`config.mk`:
```
export PLATFORM = asap7
export DESIGN_NAME = mul16_seq
export DESIGN_NICKNAME = d
export VERILOG_FILES = /design/src/rtl/mul16_seq.sv
export SDC_FILE = /design/constraint.sdc
export NUM_CORES = 1
export LEC_CHECK = 0
export ABC_AREA = 1
export BUFFER_PORTS_ARGS = -buffer_cell BUFx2_ASAP7_75t_R
export CAP_MARGIN = 30
export CORE_MARGIN = 1
export CORE_UTILIZATION = 48
export CORNER = BC
export DETAILED_ROUTE_END_ITERATION = 6
export PLACE_DENSITY = 0.66
export SYNTH_ARGS = -nofsm -noshare
export SYNTH_HDL_FRONTEND = slang
export SYNTH_SLANG_ARGS = --single-unit
```
`constraint.sdc`:
```
# times in ps, capacitances in fF
create_clock -name CLK -period 230 [get_ports CLK]
set_input_delay 46 -clock CLK [delete_from_list [all_inputs] [get_ports CLK]]
set_output_delay 46 -clock CLK [all_outputs]
set_load 10 [all_outputs]
```
`src/rtl/mul16_seq.sv`:
```
// Sequential 16-bit unsigned shift-and-add multiplier with START/BUSY/DONE handshake.
// One adder forms every partial sum; returns the low word of A*B plus an overflow flag.
module mul16_seq #(
  parameter int unsigned WIDTH = 16
) (
  input  logic             CLK,
  input  logic             RST_N,
  input  logic             START,
  input  logic [WIDTH-1:0] A,
  input  logic [WIDTH-1:0] B,
  output logic             BUSY,
  output logic             DONE,
  output logic [WIDTH-1:0] PRODUCT,
  output logic             OVF
);

  typedef enum logic [1:0] {StIdle, StRun, StDone} state_e;

  state_e           state_q, state_d;
  logic [WIDTH-1:0] mcand_q, mcand_d;
  logic [WIDTH-1:0] mplier_q, mplier_d;
  logic [WIDTH-1:0] acc_q, acc_d;
  logic [3:0]       count_q, count_d;
  logic             ovf_i_q, ovf_i_d;
  logic [WIDTH-1:0] product_q, product_d;
  logic             ovf_q, ovf_d;

  // Single shared adder; the extra top bit is the carry out of the partial sum.
  logic [WIDTH:0]   sum;
  assign sum = {1'b0, acc_q} + {1'b0, mcand_q};

  always_comb begin
    state_d   = state_q;
    mcand_d   = mcand_q;
    mplier_d  = mplier_q;
    acc_d     = acc_q;
    count_d   = count_q;
    ovf_i_d   = ovf_i_q;
    product_d = product_q;
    ovf_d     = ovf_q;

    unique case (state_q)
      StIdle: begin
        if (START) begin
          mcand_d  = A;
          mplier_d = B;
          acc_d    = '0;
          count_d  = '0;
          ovf_i_d  = 1'b0;
          state_d  = StRun;
        end
      end
      StRun: begin
        if (mplier_q[0]) begin
          acc_d = sum[WIDTH-1:0];
          if (sum[WIDTH]) ovf_i_d = 1'b1;
        end
        // A set top bit about to be shifted out is still needed if any multiplier bits remain.
        if (mcand_q[WIDTH-1] && ((mplier_q >> 1) != '0)) ovf_i_d = 1'b1;
        mcand_d  = mcand_q << 1;
        mplier_d = mplier_q >> 1;
        if (count_q == 4'd15) begin
          state_d   = StDone;
          product_d = acc_d;
          ovf_d     = ovf_i_d;
        end else begin
          count_d = count_q + 4'd1;
        end
      end
      StDone: begin
        state_d = StIdle;
      end
      default: begin
        state_d = StIdle;
      end
    endcase
  end

  always_ff @(posedge CLK) begin
    if (!RST_N) begin
      state_q   <= StIdle;
      mcand_q   <= '0;
      mplier_q  <= '0;
      acc_q     <= '0;
      count_q   <= '0;
      ovf_i_q   <= 1'b0;
      product_q <= '0;
      ovf_q     <= 1'b0;
    end else begin
      state_q   <= state_d;
      mcand_q   <= mcand_d;
      mplier_q  <= mplier_d;
      acc_q     <= acc_d;
      count_q   <= count_d;
      ovf_i_q   <= ovf_i_d;
      product_q <= product_d;
      ovf_q     <= ovf_d;
    end
  end

  assign BUSY    = (state_q == StRun);
  assign DONE    = (state_q == StDone);
  assign PRODUCT = product_q;
  assign OVF     = ovf_q;

endmodule

```
`asap7_excerpts/config.mk`:
```
# Some lines of asap7/config.mk
# A value set with ?= is a default, which the design's own settings replace.
export DONT_USE_CELLS          = *x1p*_ASAP7* *xp*_ASAP7*
export DONT_USE_CELLS          += SDF* ICG*
export MIN_ROUTING_LAYER       ?= M2
export MIN_CLK_ROUTING_LAYER   ?= M4
export MAX_ROUTING_LAYER       ?= M7
```
`asap7_excerpts/tech.lef`:
```
# Some lines of asap7/lef/asap7_tech_1x_201209.lef
LAYER M2
  TYPE ROUTING ;
  DIRECTION HORIZONTAL ;
  WIDTH 0.018 ;
  PITCH 0.045 0.036 ;
END M2
LAYER M3
  TYPE ROUTING ;
  DIRECTION VERTICAL ;
  PITCH 0.036 ;
  WIDTH 0.018 ;
END M3
LAYER M4
  TYPE ROUTING ;
  DIRECTION HORIZONTAL ;
  PITCH 0.048 ;
  WIDTH 0.024 ;
END M4
LAYER M5
  TYPE ROUTING ;
  DIRECTION VERTICAL ;
  PITCH 0.048 ;
  WIDTH 0.024 ;
END M5
LAYER M6
  TYPE ROUTING ;
  DIRECTION HORIZONTAL ;
  PITCH 0.064 ;
  WIDTH 0.032 ;
END M6
LAYER M7
  TYPE ROUTING ;
  DIRECTION VERTICAL ;
  PITCH 0.064 ;
  WIDTH 0.032 ;
  TYPE ROUTING ;
  DIRECTION VERTICAL ;
END M7
# Some lines of asap7/lef/asap7sc7p5t_28_R_1x_220121a.lef
SITE asap7sc7p5t
  CLASS CORE ;
  SIZE 0.054 BY 0.270 ;
END asap7sc7p5t
```
`asap7_excerpts/setRC.tcl`:
```
# Some lines of asap7/setRC.tcl
# Resistance in kohm and capacitance in fF, per um of wire. Final timing uses extracted values instead.
set_layer_rc -layer M2 -resistance 4.62311E-02 -capacitance 1.84542E-01
set_layer_rc -layer M3 -resistance 3.63251E-02 -capacitance 1.53955E-01
set_layer_rc -layer M4 -resistance 2.03083E-02 -capacitance 1.89434E-01
set_layer_rc -layer M5 -resistance 1.93005E-02 -capacitance 1.71593E-01
set_layer_rc -layer M6 -resistance 1.18619E-02 -capacitance 1.76146E-01
set_layer_rc -layer M7 -resistance 1.25311E-02 -capacitance 1.47030E-01
set_wire_rc -signal -resistance 3.23151E-02 -capacitance 1.73323E-01
set_wire_rc -clock -resistance 5.13971E-02 -capacitance 1.44549E-01
```
`asap7_excerpts/cells.lib`:
```
/* Parts of the Liberty data used for synthesis and timing (excerpt, values as in the source). It
   holds, for a selection of cell families, the type with the most total area after synthesis of the
   first run. It also covers part of the worst setup path after layout of the first run. Delay
   tables are given for some arcs of that path, cut to the rows and columns near its slews and
   loads. Units and nominal conditions, the same in each file, are given once. Everything else is
   left out. */
/* asap7/lib/NLDM/asap7sc7p5t_AO_RVT_FF_nldm_211120.lib.gz */
library (asap7sc7p5t_AO_RVT_FF_nldm_211120) {
  delay_model : table_lookup;
  capacitive_load_unit (1,ff);
  leakage_power_unit : "1pW";
  time_unit : "1ps";
  voltage_unit : "1V";
  nom_temperature : 0;
  nom_voltage : 0.77;
  operating_conditions (PVT_0P77V_0C) {
    process : 1;
    temperature : 0;
    voltage : 0.77;
  }
  cell (AOI21x1_ASAP7_75t_R) {
    area : 0.11664;
    leakage_power () {
      value : 80.7926;
    }
    pin (Y) {
      direction : output;
      function : "(!A1 * !B) + (!A2 * !B)";
    }
    pin (A1) {
      direction : input;
      capacitance : 1.23979;
      rise_capacitance : 1.22328;
      fall_capacitance : 1.23979;
    }
    pin (A2) {
      direction : input;
      capacitance : 1.08977;
      rise_capacitance : 1.08884;
      fall_capacitance : 1.08977;
    }
    pin (B) {
      direction : input;
      capacitance : 1.24162;
      rise_capacitance : 1.24162;
      fall_capacitance : 1.23913;
    }
  }
}
/* asap7/lib/NLDM/asap7sc7p5t_INVBUF_RVT_FF_nldm_220122.lib.gz */
library (asap7sc7p5t_INVBUF_RVT_FF_nldm_211120) {
  lu_table_template (delay_template_7x7_x1) {
    variable_1 : input_net_transition;
    variable_2 : total_output_net_capacitance;
  }
  cell (BUFx6f_ASAP7_75t_R) {
    area : 0.1458;
    pin (Y) {
      direction : output;
      function : "A";
      timing () {
        related_pin : "A";
        timing_sense : positive_unate;
        timing_type : combinational;
        cell_fall (delay_template_7x7_x1) {
          index_1 ("10, 20, 40");
          index_2 ("5.76, 11.52, 23.04, 46.08, 92.16");
          values ( \
            "14.9841, 17.745, 22.5971, 31.841, 50.0699", \
            "18.0847, 20.795, 25.6444, 34.9128, 53.1437", \
            "22.59, 25.426, 30.38, 39.6808, 57.9089" \
          );
        }
      }
    }
    pin (A) {
      direction : input;
      capacitance : 1.33316;
      rise_capacitance : 1.33316;
      fall_capacitance : 1.32962;
    }
  }
  cell (INVx2_ASAP7_75t_R) {
    area : 0.05832;
    pin (Y) {
      direction : output;
      function : "!A";
      timing () {
        related_pin : "A";
        timing_sense : negative_unate;
        timing_type : combinational;
        cell_rise (delay_template_7x7_x1) {
          index_1 ("10, 20, 40");
          index_2 ("1.44, 2.88, 5.76");
          values ( \
            "6.27745, 8.52927, 12.3304", \
            "8.25895, 11.2629, 15.8389", \
            "10.978, 14.9511, 21.1601" \
          );
        }
      }
    }
    pin (A) {
      direction : input;
      capacitance : 1.32045;
      rise_capacitance : 1.31949;
      fall_capacitance : 1.32045;
    }
  }
}
/* asap7/lib/NLDM/asap7sc7p5t_OA_RVT_FF_nldm_211120.lib.gz */
library (asap7sc7p5t_OA_RVT_FF_nldm_211120) {
  cell (OA21x2_ASAP7_75t_R) {
    area : 0.10206;
    leakage_power () {
      value : 118.393;
    }
    pin (Y) {
      direction : output;
      function : "(A1 * B) + (A2 * B)";
    }
    pin (A1) {
      direction : input;
      capacitance : 0.618357;
      rise_capacitance : 0.61012;
      fall_capacitance : 0.618357;
    }
    pin (A2) {
      direction : input;
      capacitance : 0.64849;
      rise_capacitance : 0.64849;
      fall_capacitance : 0.648421;
    }
    pin (B) {
      direction : input;
      capacitance : 0.636321;
      rise_capacitance : 0.636321;
      fall_capacitance : 0.629252;
    }
  }
}
/* asap7/lib/NLDM/asap7sc7p5t_SIMPLE_RVT_FF_nldm_211120.lib.gz */
library (asap7sc7p5t_SIMPLE_RVT_FF_nldm_250407) {
  lu_table_template (delay_template_7x7) {
    variable_1 : input_net_transition;
    variable_2 : total_output_net_capacitance;
  }
  cell (NAND2x1_ASAP7_75t_R) {
    area : 0.08748;
    cell_leakage_power : 73.0228;
    leakage_power () {
      value : 73.0228;
    }
    pin (Y) {
      direction : output;
      function : "(!A) + (!B)";
    }
    pin (A) {
      direction : input;
      capacitance : 1.07898;
      rise_capacitance : 1.07898;
      fall_capacitance : 1.04531;
    }
    pin (B) {
      direction : input;
      capacitance : 1.08055;
      rise_capacitance : 1.07894;
      fall_capacitance : 1.08055;
    }
  }
  cell (NOR2x1_ASAP7_75t_R) {
    area : 0.08748;
    cell_leakage_power : 45.8729;
    leakage_power () {
      value : 45.8729;
    }
    pin (Y) {
      direction : output;
      function : "(!A * !B)";
    }
    pin (A) {
      direction : input;
      capacitance : 1.08944;
      rise_capacitance : 1.05275;
      fall_capacitance : 1.08944;
    }
    pin (B) {
      direction : input;
      capacitance : 1.10419;
      rise_capacitance : 1.10419;
      fall_capacitance : 1.10223;
    }
  }
  cell (NOR2x2_ASAP7_75t_R) {
    area : 0.1458;
    pin (Y) {
      direction : output;
      function : "(!A * !B)";
      timing () {
        related_pin : "B";
        timing_sense : negative_unate;
        timing_type : combinational;
        cell_fall (delay_template_7x7) {
          index_1 ("10, 20");
          index_2 ("5.76, 11.52");
          values ( \
            "12.7118, 19.545", \
            "15.7468, 22.679" \
          );
        }
      }
    }
    pin (A) {
      direction : input;
      capacitance : 2.10831;
      rise_capacitance : 2.03878;
      fall_capacitance : 2.10831;
    }
    pin (B) {
      direction : input;
      capacitance : 2.22658;
      rise_capacitance : 2.22658;
      fall_capacitance : 2.22236;
    }
  }
}
/* asap7/lib/NLDM/asap7sc7p5t_SEQ_RVT_FF_nldm_220123.lib */
library (asap7sc7p5t_SEQ_RVT_FF_nldm_220123) {
  lu_table_template (delay_template_7x7) {
    variable_1 : input_net_transition;
    variable_2 : total_output_net_capacitance;
  }
  cell (DFFHQNx1_ASAP7_75t_R) {
    area : 0.2916;
    leakage_power () {
      value : 150.698;
    }
    pin (QN) {
      direction : output;
      function : "IQN";
      timing () {
        related_pin : "CLK";
        timing_sense : non_unate;
        timing_type : rising_edge;
        cell_fall (delay_template_7x7) {
          index_1 ("5, 10, 20, 40");
          index_2 ("2.88, 5.76");
          values ( \
            "41.5655, 50.4255", \
            "43.095, 51.954", \
            "45.8049, 54.6668", \
            "49.7248, 58.5865" \
          );
        }
      }
    }
    pin (CLK) {
      direction : input;
      capacitance : 0.52201;
      rise_capacitance : 0.517449;
      fall_capacitance : 0.52201;
    }
    pin (D) {
      direction : input;
      capacitance : 0.62135;
      rise_capacitance : 0.62135;
      fall_capacitance : 0.619256;
    }
    ff (IQN,IQNN) {
      clocked_on : "CLK";
      next_state : "!D";
    }
  }
}
```
# Word-level counts from Yosys, hierarchy flattened
# Cells that the tools add are included.
# totals
register_bits,72
input_bits,35
out_inout_bits,19
wordCells,42
# classes
n_addsub,2
eq_ne,6
mux,18
reduce_logical,8
# op_table
operator,n
$pmux W16 S2,3
$mux W16,4
$add A16 B16 Y17,1
$reduce_bool A16 Y1,1
$mux W4,2
$pmux W4 S2,1
$reduce_and A2 Y1,3
$add A4 B1 Y4 const B,1
$eq A4 B4 Y1 const B,1
$mux W1,4
$mux W2,2
$ne A2 B2 Y1 const B,2
$pmux W2 S2,1
$reduce_and A3 Y1,1
$eq A2 B1 Y1 const B,1
$eq A2 B2 Y1 const B,1
$logic_not A2 Y1,1
$ne A2 B1 Y1 const B,1
$pmux W1 S2,1
$reduce_bool A2 Y1,1
$logic_and A1 B1 Y1,1

# Depth between registers and ports, before layout
# Gate-level depths: netlist of the first run.
# depth
word_depth,5
mapped_depth,11

# Worst setup path after synthesis of the first run
# No wires, ideal clock.
# synth_path
path_kind,flip-flop to flip-flop
start,reg acc_q[0]
end,"reg product_q[10], in the netlist PRODUCT[10]"
setup_ps,11.2
t_arrival_ps,199.2
t_required_ps,218.8
path_slack_ps,19.7
stages_incl_launch_ff,11
path_buffers,0
period_less_slack_ps,210.3
cell_sequence,DFFHQNx1 -> NOR2x2 -> FAx1 -> INVx1 -> NAND3x1 -> AOI21x1 -> AOI21x1 -> OAI21x1 -> XOR2x1 -> AOI21x1 -> AOI21x1
# synth_between
elab_chain_len,2
# synth_rtl
element,line,rtl
start: declaration,22,"logic [WIDTH-1:0] acc_q, acc_d;"
start signal: assignment,84,acc_q <= '0;
start signal: assignment,93,acc_q <= acc_d;
$add A16 B16 Y17,30,"assign sum = {1'b0, acc_q} + {1'b0, mcand_q};"
$mux W16,54,if (mplier_q[0]) begin
end signal: assignment,96,product_q <= product_d;
end: declaration,25,"logic [WIDTH-1:0] product_q, product_d;"
# Every way passes these cells.
# A chain may end at the register's enable or synchronous reset.

# Worst setup path in the final report of the first run
# layout_path
start,reg state_q[1]
end,out BUSY
# layout_between
elab_chain_len,1
# layout_rtl
element,line,rtl
start: declaration,19,"state_e state_q, state_d;"
start signal: assignment,81,state_q <= StIdle;
start signal: assignment,90,state_q <= state_d;
$eq A2 B1 Y1,101,assign BUSY = (state_q == StRun);
end: declaration,11,"output logic BUSY,"
# Every way passes these cells.

# Cells and area after synthesis of the first run, for the excerpt's cell types
# synth_cell_usage
cell_type,n,total_area_um2
DFFHQNx1,72,20.995
AOI21x1,43,5.016
NAND2x1,54,4.724
NOR2x1,44,3.849
OA21x2,35,3.572
BUFx6f,6,0.875
NOR2x2,5,0.729
INVx2,7,0.408
other types (30),283,26.404
total,549,66.572

# Cell delays on the worst setup path of the routed design of the first run
# Extracted parasitics: loads include the wires, and delays are computed at the effective capacitance, not at the whole load.
# layout_path_start
path_kind,flip-flop to output port
launch_clk_at_ps,47.4
# layout_path_arcs
cell_type,pins,edge_in_out,wire_delay_in_ps,input_transition_ps,fanout,load_cap_fF,cell_delay_ps,out_arrival_ps
DFFHQNx1,CLK->QN,rise->fall,0.0,18.0,4,3.77,47.9,95.3
INVx2,A->Y,fall->rise,0.2,29.9,1,2.33,11.7,107.3
NOR2x2,B->Y,rise->fall,0.1,14.3,4,6.70,14.9,122.3
BUFx6f,A->Y,fall->fall,0.4,25.1,21,23.14,22.9,145.6
BUFx6f,A->Y,fall->fall,8.4,36.3,1,10.11,23.4,177.4
# layout_path_end
t_arrival_ps,178.4
t_required_ps,184.0
path_slack_ps,5.6

==> results of run 1 <==
-- worst max-delay path, delay by kind of cell, from the launching register on --
family	cells	cell delay, ps
DFF	1	48
and+or+nand+nor	1	15
buffers and inverters	3	58
-- flip-flops by register name (all words and copies together), names as in the netlist --
register,cells
mplier_q,16
ovf_i_q,1
PRODUCT,16
state_q,2
acc_q,16
OVF,1
mcand_q,16
count_q,4
-- kinds of logic after synthesis --
kind of cell | count (synthesis) | share of synthesized area
and+or+nand+nor | 156 | 0.217
AOI/OAI and AO/OA | 181 | 0.292
adders and majority gates | 4 | 0.00898
DFF | 72 | 0.315
buffers and inverters | 112 | 0.106
xor gates and xnor gates | 24 | 0.0600
-- cell type report --
cell class,count,area [um2],share of cell area
repair buffers,71,5.69,0.0768
well taps,86,2.51,0.0339
clock inverters,3,0.277,0.00374
clock buffers,13,2.26,0.0305
multi-input cells,365,38.5,0.520
flip-flops and latches,72,21.0,0.284
inverters,81,3.79,0.0512
-- metal layers --
metal / track usage / vias to the layer above
M1: - / 1900
M2: 0.195 / 2570
M3: 0.174 / 185
M4: 0.0232 / 38
M5: 0.0272 / 0
M6: 0 / 0
M7: 0 / -
-- path summary, 6_finish.rpt --
path                      startpoint                  endpoint  slack, ps
max          state_q[1]$_SDFFE_PN0P_                      BUSY          6
min reg2reg  PRODUCT[0]$_SDFFE_PN0P_   PRODUCT[0]$_SDFFE_PN0P_         37
min                            A[15]  mcand_q[15]$_SDFFE_PN0P_         21
max reg2reg  mcand_q[0]$_SDFFE_PN0P_    acc_q[12]$_SDFFE_PN0P_         18
-- cell usage in the layout, fill, tap and decap left out, types with 9 or more instances in the layout --
cell and instances:
AO21x1 48, NOR2x1 44, DFFHQNx1 71, BUFx2 52, INVx1 69, AO32x1 16, AOI21x1 43, OAI21x1 22
NAND2x1 54, OA21x2 35, XOR2x2 11, AND3x1 22, BUFx4 9, BUFx3 15, AND2x2 13
-- per-stage QoR --
step	util	cell area [um2]	setup WS, ps	std cells
after CTS	0.543	73.9	3.59	690
after detailed placement	0.524	71.3	17.0	674
after global placement	0.524	71.3	19.6	674
final	0.544	74.1	5.63	691
after global routing	0.544	74.1	1.39	691
after floorplan	-	66.6	19.7	549
-- power by group through the flow --
stage	Combinational, W	Sequential, W	Clock, W
finish	0.000207	0.000522	0.000468
global route	0.000217	0.000523	0.000484
CTS	0.000206	0.000522	0.000471
detailed placement	0.000206	0.000539	0
global placement	0.000204	0.000539	0
floorplan	0.000184	0.000533	0
-- timing repair --
item,CTS,global route
resized for setup,3,2
hold endpoints to repair,0,0
setup buffers,0,1
setup endpoints to repair,2,2
gates cloned,0,0
==> out/qor.yml, run 1 <==
sta:
  clock.fmax_ghz: 4.46
  fin_crit_sh: 0.976
  drv_slew: 0
  setup_violations: 0
  fin_skew_ps: 2.89
  hold_ws_ps: 20.8
  setup_tns_ps: 0
  fin_crit_ps: 224
  rsz0062_at_grt: "no"
  max_slew.worst_pin.slew_ps: 73.6
  relSlewSlack: 0.770
  hold_viol: 0
pwr:
  p_sw_frac: 0.274
  irDropWorstVdd_mv: 4.90
  netSwitchingPower_w: 0.000327
  power_w: 0.00120
  leakagePower_nw: 47.6
  p_clk_frac: 0.391
  intPower_w: 0.000869
  seq_power_share: 0.436
  power.density_nw_per_um2: 16200
  combinationalPowerShare: 0.173
logic_synthesis:
  ys.warnings.count: 1
  synth_area_um2: 66.6
  yosys.area.top_type: "DFFHQNx1"
  yosysSeqAreaShare: 0.315
  synth_nets: 585
  synthTopCellsByCount: "DFFHQNx1 (72), INVx1 (70), NAND2x1 (54)"
  synthFlopType: "DFFHQNx1"
  synth.area.top_cells: "DFFHQNx1 (32%), AOI21x1 (7.5%), NAND2x1 (7.1%)"
  yosys.area.top_type_share: 0.315
  synthArstFlopShare: 0
  synth.avg_cell_area_um2: 0.121
  synth_most_common_cell: "DFFHQNx1"
  ys_ff_latch: 72
  synth.distinct_cells: 38
  synth_cells: 549
grt:
  track_usage: 0.0862
  grt_overflow: 0
  grt_start_max_net_pins: 27
  grt_pass1_vias: 4536
  grt_pass1_wl_mm: 2.12
worst_setup_path:
  cp-start-kind: "flip-flop"
  reg2reg_depth: 10
  critical_path.cell_chain: "INVx2 -> NOR2x2 -> BUFx6f -> BUFx6f"
  worst-endpoint-arrival_ps: 178
  cp_slowest_cell: "DFFHQNx1"
  crit_fanout: 21
  worstSetupPathType: "flip-flop to output pin"
  path_common_cell: "BUFx6f"
  crit_path_max_incr_delay_ps: 48
  crit_path_end_kind: "output pin"
  cp.required_ps: 184
floorplanning:
  core_um2: 136
  die_h_um: 13.8
  die-width_um: 13.8
  rows: 43
  boundaryPins: 54
  dieArea_um2: 190
  start_util: 0.489
routing:
  first_pass_iters: 3
  drt-vias-per-instance: 6.79
  wl_m2_um: 531
  drt_iter0_markers: 99
  m3_length_um: 638
  via_count: 4693
  wl_m4_um: 85
  wl_mm: 1.29
  wire_per_inst_um: 1.87
  remaining_drc_errors: 0
  top_layer_used: "M5"
  ant_nets: 0
min_path:
  min_path_type: "input pin to flip-flop"
  min_path_cells: 3
clock_tree:
  clockBufferDepth: 2
  holdBufCountCts: 0
  root_buffer: "BUFx4"
  clk_latency_ps: 48
  h-tree-depth: 3
  cts-buffers-inserted: 9
  cts.sinks: 72
  path_clk_slew_ps: 19
  cts_tree: "built"
finish:
  drive_gt1_frac: 0.304
  antenna_cells: 0
  syn_to_final_growth_pct: 11.2
  fill_cells: 731
  nNetsFinal: 636
run:
  cap_violations: 0
placement:
  gp_congestion: 0.522
  io_buffers: 53
  place_hpwl_um: 973
outcome:
  status: "complete, no violations"
No activity file was read; power rests on OpenSTA's default activity.
==> inputs of run 2 (changes only) <==
--- a/config.mk
+++ b/config.mk
@@ -6,13 +6,14 @@
 export NUM_CORES = 1
 export LEC_CHECK = 0
 export ABC_AREA = 1
-export BUFFER_PORTS_ARGS = -buffer_cell BUFx2_ASAP7_75t_R
 export CAP_MARGIN = 30
 export CORE_MARGIN = 1
 export CORE_UTILIZATION = 48
 export CORNER = BC
+export CTS_CLUSTER_DIAMETER = 15
 export DETAILED_ROUTE_END_ITERATION = 6
-export PLACE_DENSITY = 0.66
+export DONT_BUFFER_PORTS = 1
+export PLACE_DENSITY = 0.62
 export SYNTH_ARGS = -nofsm -noshare
 export SYNTH_HDL_FRONTEND = slang
 export SYNTH_SLANG_ARGS = --single-unit
==> out/qor.yml, run 2 (synthesis results as in run 1) <==
floorplanning:
  die_h_um: 13.8  # unchanged
  boundaryPins: 54  # unchanged
  core_um2: 136  # unchanged
  rows: 43  # unchanged
  dieArea_um2: 190  # unchanged
  die-width_um: 13.8  # unchanged
  start_util: 0.489  # unchanged
clock_tree:
  h-tree-depth: 3  # unchanged
  cts_tree: "built"
  cts-buffers-inserted: 9  # unchanged
  cts.sinks: 72  # unchanged
  cts_setup_buffers: 0  # unchanged
  clk_latency_ps: 48  # about the same
  clockBufferDepth: 2  # unchanged
  path_clk_slew_ps: 18  # about the same
  root_buffer: "BUFx4"
routing:
  wire_per_inst_um: 2.04  # +9.4%
  remaining_drc_errors: 0  # unchanged
  wl_mm: 1.30  # +1.0%
  via_count: 4497  # -4.2%
  first_pass_iters: 4  # +1
  drt-vias-per-instance: 7.05  # +3.8%
  wl_m4_um: 118  # +39%
  wl_m2_um: 533  # +0.38%
  ant_nets: 0  # unchanged
  drt_iter0_markers: 89  # -10%
  m3_length_um: 609  # -4.5%
sta:
  clock.fmax_ghz: 4.51  # +1.1%
  fin_crit_ps: 222  # -2.43 ps
  drv_slew: 0  # unchanged
  setup_tns_ps: 0  # unchanged
  hold_viol: 0  # unchanged
  fin_skew_ps: 2.96  # +0.0699 ps
  relSlewSlack: 0.721  # -0.0493
  rsz0062_at_grt: "no"
  fin_crit_sh: 0.965  # -0.0106
  max_slew.worst_pin.slew_ps: 89.4  # +15.8 ps
  setup_violations: 0  # unchanged
worst_setup_path:
  cp_top_family: "flip-flops"
  critical_path.cell_chain: "NOR2x2 -> BUFx3"
  cp.required_ps: 184  # about the same
  cp_slowest_cell: "DFFHQNx2"
  crit_fanout: 22  # +4.8%
  crit_path_end_kind: "output pin"
  r2r-start: "acc_q[0]$_SDFFE_PN0P_"
  worstSetupPathType: "flip-flop to output pin"
  worst-path-buf-inv: 1  # -2
  worst-endpoint-arrival_ps: 176  # -2 ps
  crit_path_max_incr_delay_ps: 56  # +8 ps
  cp-start-kind: "flip-flop"
  critPathLaunch: "state_q[0]$_SDFFE_PN0P_"
grt:
  grt_start_max_net_pins: 27  # unchanged
  grt_pass1_wl_mm: 2.08  # -2.0%
  grt_overflow: 0  # unchanged
  grt_pass1_vias: 4259  # -6.1%
  track_usage: 0.0859  # -0.000321
finish:
  final_common_cell: "DFFHQNx1"
  mostFrequentLayoutCells: "DFFHQNx1 (71), INVx1 (69), NAND2x1 (54)"
  syn_to_final_growth_pct: 4.82
  final_cells: 638  # -7.7%
  final_area_um2: 69.8  # -5.8%
  antenna_cells: 0  # unchanged
  drive_gt1_frac: 0.237  # -0.0668
  nNetsFinal: 583  # -8.3%
pwr:
  irDropWorstVdd_mv: 5.37  # +9.7%
  power_w: 0.00113  # -5.3%
  power.density_nw_per_um2: 16200  # +0.51%
  leakagePower_nw: 44.4  # -6.7%
placement:
  io_buffers: 0  # -100%
  place_hpwl_um: 986  # +1.3%
  placed_cell_area_um2: 67.4  # -5.5%
  gp_congestion: 0.544  # +4.3%
  dp_cells: 621  # -7.9%
outcome:
  status: "complete, no violations"
min_path:
  min_from: "RST_N"
  min_path_type: "input pin to flip-flop"
run:
  cap_violations: 0  # unchanged
[run 2: worst paths after layout]
check                                               end  slack, ps  cells after the start
worst max register to register   acc_q[12]$_SDFFE_PN0P_         15                     10
worst min register to register  PRODUCT[0]$_SDFFE_PN0P_         37                      1
worst max-delay path                               BUSY          8                      2
worst min-delay path              acc_q[2]$_SDFFE_PN0P_          5                      1
[run 2: worst reg2reg max path, delay by kind of cell, from the launching register on]
kind | cells | stage delay [ps]
adders and majority gates | 1 | 23
DFF | 1 | 52
AOI/OAI and AO/OA | 5 | 62
and+or+nand+nor | 2 | 26
buffers and inverters | 1 | 19
xor gates and xnor gates | 1 | 19
[run 2: repair_timing]
item | CTS | global route
gates resized for setup | 1 | 2
hold buffers | 1 | 0
hold endpoints to repair | 10 | 0
setup endpoints to repair | 1 | 1
[run 2: area by class of cell]
cell class,count,area (um2)
multi-input combinational,365,38.5
inverter,81,3.81
fill,770,66.3
clock inverter,3,0.321
sequential,72,21.0
clock buffer,13,1.94
tap,86,2.51
timing repair buffer,18,1.68
[run 2: power breakdown]
part	internal (W)	switching, W	total [W]
Sequential	0.000496	0.0000257	0.000522
Clock	0.000231	0.000191	0.000422
Combinational	0.0000859	0.000104	0.000190
[run 2: routing by layer]
layer,vias to the layer above,track usage,share of wire
M7,-,0,0
M6,0,0,0
M5,0,0.0318,0.032
M4,38,0.0286,0.091
M3,233,0.168,0.47
M2,2429,0.192,0.41
M1,1797,-,-
[run 2: metrics by stage]
| step | setup WS (ps) | utilization | hold WS [ps] |
|---|---|---|---|
| 6_report | 8.05 | 0.513 | 5.39 |
| 5_1_grt | 2.98 | 0.513 | 1.98 |
| 4_1_cts | 1.94 | 0.513 | 2.00 |
| 3_5_place_dp | 15.8 | 0.495 | 36.9 |
| 3_3_place_gp | 18.1 | 0.495 | 36.4 |
| 2_1_floorplan | 19.7 | - | 35.1 |
==> inputs of run 3 (changes only) <==
--- a/config.mk
+++ b/config.mk
@@ -7,6 +7,7 @@
 export LEC_CHECK = 0
 export ABC_AREA = 1
 export CAP_MARGIN = 30
+export CORE_ASPECT_RATIO = 0.75
 export CORE_MARGIN = 1
 export CORE_UTILIZATION = 48
 export CORNER = BC
@@ -14,6 +15,7 @@
 export DETAILED_ROUTE_END_ITERATION = 6
 export DONT_BUFFER_PORTS = 1
 export PLACE_DENSITY = 0.62
+export SLEW_MARGIN = 20
 export SYNTH_ARGS = -nofsm -noshare
 export SYNTH_HDL_FRONTEND = slang
 export SYNTH_SLANG_ARGS = --single-unit
==> out/qor.yml, run 3 (synthesis results as in run 1) <==
floorplanning:
  die_h_um: 12.2  # -11%
  dieArea_um2: 190  # +0.26%
  core_um2: 135  # -0.47%
  die-width_um: 15.6  # +13%
  start_util: 0.492  # +0.00232
  boundaryPins: 54  # unchanged
  rows: 37  # -14%
placement:
  gp_congestion: 0.587  # +7.8%
  io_buffers: 0  # unchanged
  place_hpwl_um: 999  # +1.4%
  dp_cells: 606  # -2.4%
  placed_cell_area_um2: 66.8  # -0.82%
clock_tree:
  clk_latency_ps: 48  # about the same
  cts.sinks: 72  # unchanged
  path_clk_slew_ps: 18  # about the same
  cts_tree: "built"
  cts-buffers-inserted: 9  # unchanged
  root_buffer: "BUFx4"
  h-tree-depth: 3  # unchanged
  clockBufferDepth: 2  # unchanged
outcome:
  status: "complete, no violations"
routing:
  ant_nets: 0  # unchanged
  remaining_drc_errors: 0  # unchanged
  via_count: 4555  # +1.3%
  drt_iter0_markers: 70  # -21%
  wire_per_inst_um: 2.19  # +7.1%
  drt-vias-per-instance: 7.29  # +3.4%
  wl_mm: 1.37  # +4.9%
  first_pass_iters: 4  # unchanged
sta:
  fin_skew_ps: 3.16  # +0.204 ps
  setup_violations: 0  # unchanged
  fin_crit_ps: 221  # -1.44 ps
  drv_slew: 0  # unchanged
  rsz0062_at_grt: "no"
  clock.fmax_ghz: 4.54  # +0.65%
  hold_ws_ps: 5.84  # +0.445 ps
  relSlewSlack: 0.762  # +0.0413
  fin_crit_sh: 0.959  # -0.00627
  setup_tns_ps: 0  # unchanged
  hold_viol: 0  # unchanged
  max_slew.worst_pin.slew_ps: 76.1  # -13.2 ps
grt:
  grt_overflow: 0  # unchanged
  grt_start_max_net_pins: 27  # unchanged
  track_usage: 0.0904  # +0.00453
  grt_pass1_wl_mm: 2.16  # +3.7%
  grt_pass1_vias: 4262  # +0.070%
min_path:
  min_path_type: "input pin to flip-flop"
worst_setup_path:
  cp_slowest_cell: "DFFHQNx2"
  worst-endpoint-arrival_ps: 175  # about the same
  worst-path-buf-inv: 3  # +2
  worstSetupPathType: "flip-flop to output pin"
  critical_path.cell_chain: "INVx3 -> BUFx6f -> NOR2x1 -> BUFx3"
  cp-start-kind: "flip-flop"
  crit_path_end_kind: "output pin"
  cp.required_ps: 184  # about the same
  cp_top_family: "buffers and inverters"
  crit_path_max_incr_delay_ps: 54  # -2 ps
  crit_fanout: 19  # -14%
finish:
  drive_gt1_frac: 0.238  # +0.000431
  final_common_cell: "DFFHQNx1"
  nNetsFinal: 582  # -0.17%
  syn_to_final_growth_pct: 4.53
  antenna_cells: 0  # unchanged
  final_cells: 625  # -2.0%
  fill_cells: 719  # -6.6%
  final_area_um2: 69.6  # -0.27%
  mostFrequentLayoutCells: "DFFHQNx1 (70), INVx1 (69), NAND2x1 (54)"
pwr:
  irDropWorstVdd_mv: 4.70  # -13%
  power.density_nw_per_um2: 16400  # +0.74%
  leakagePower_nw: 44.5  # +0.41%
run:
  cap_violations: 0  # unchanged
-- run 3: per-layer routing --
layer / wire length, um / GRT usage / part of all wire
M4: 106 / 0.0336 / 0.078
M2: 598 / 0.221 / 0.44
M5: 49 / 0.0243 / 0.036
M3: 613 / 0.165 / 0.45
M7: 0 / 0 / 0
M6: 0 / 0 / 0
-- run 3: timing repair --
item,4_1_cts,5_1_grt
hold endpoints to repair,10,0
setup buffers,0,2
pin swaps,0,0
hold buffers,1,0
gates resized for setup,5,4
setup endpoints to repair,2,2
-- run 3: path summary, 6_finish.rpt --
check	from	end	slack (ps)	depth (start not counted)
worst min register to register	PRODUCT[0]$_SDFFE_PN0P_	PRODUCT[0]$_SDFFE_PN0P_	38	1
worst max register to register	acc_q[0]$_SDFFE_PN0P_	acc_q[6]$_SDFFE_PN0P_	14	9
worst max-delay path	state_q[0]$_SDFFE_PN0P_	DONE	9	4
worst min-delay path	RST_N	acc_q[2]$_SDFFE_PN0P_	6	1
-- run 3: cell type report --
cell class                 count  area (um2)  share of cell area
multi-input combinational    365        38.5               0.554
sequential                    72        21.0               0.302
inverter                      81        3.81              0.0547
tap                           74        2.16              0.0310
clock buffer                  14        2.14              0.0308
timing repair buffer          17        1.79              0.0258
clock inverter                 2       0.146             0.00210
-- run 3: metrics by stage --
stage | setup slack [ps] | power (W) | utilization
global placement | 18.0 | 0.000725 | 0.494
finish | 9.49 | 0.00114 | 0.514
floorplan | 19.7 | 0.000717 | -
CTS | 2.85 | 0.00114 | 0.512
detailed placement | 14.5 | 0.000726 | 0.494
global route | 1.02 | 0.00117 | 0.514
-- run 3: power by group --
| group | internal (W) | total, W | switching [W] |
|---|---|---|---|
| logic | 0.0000863 | 0.000190 | 0.000104 |
| registers | 0.000496 | 0.000523 | 0.0000268 |
| clock network | 0.000244 | 0.000425 | 0.000181 |
| total | 0.000827 | 0.00114 | 0.000312 |
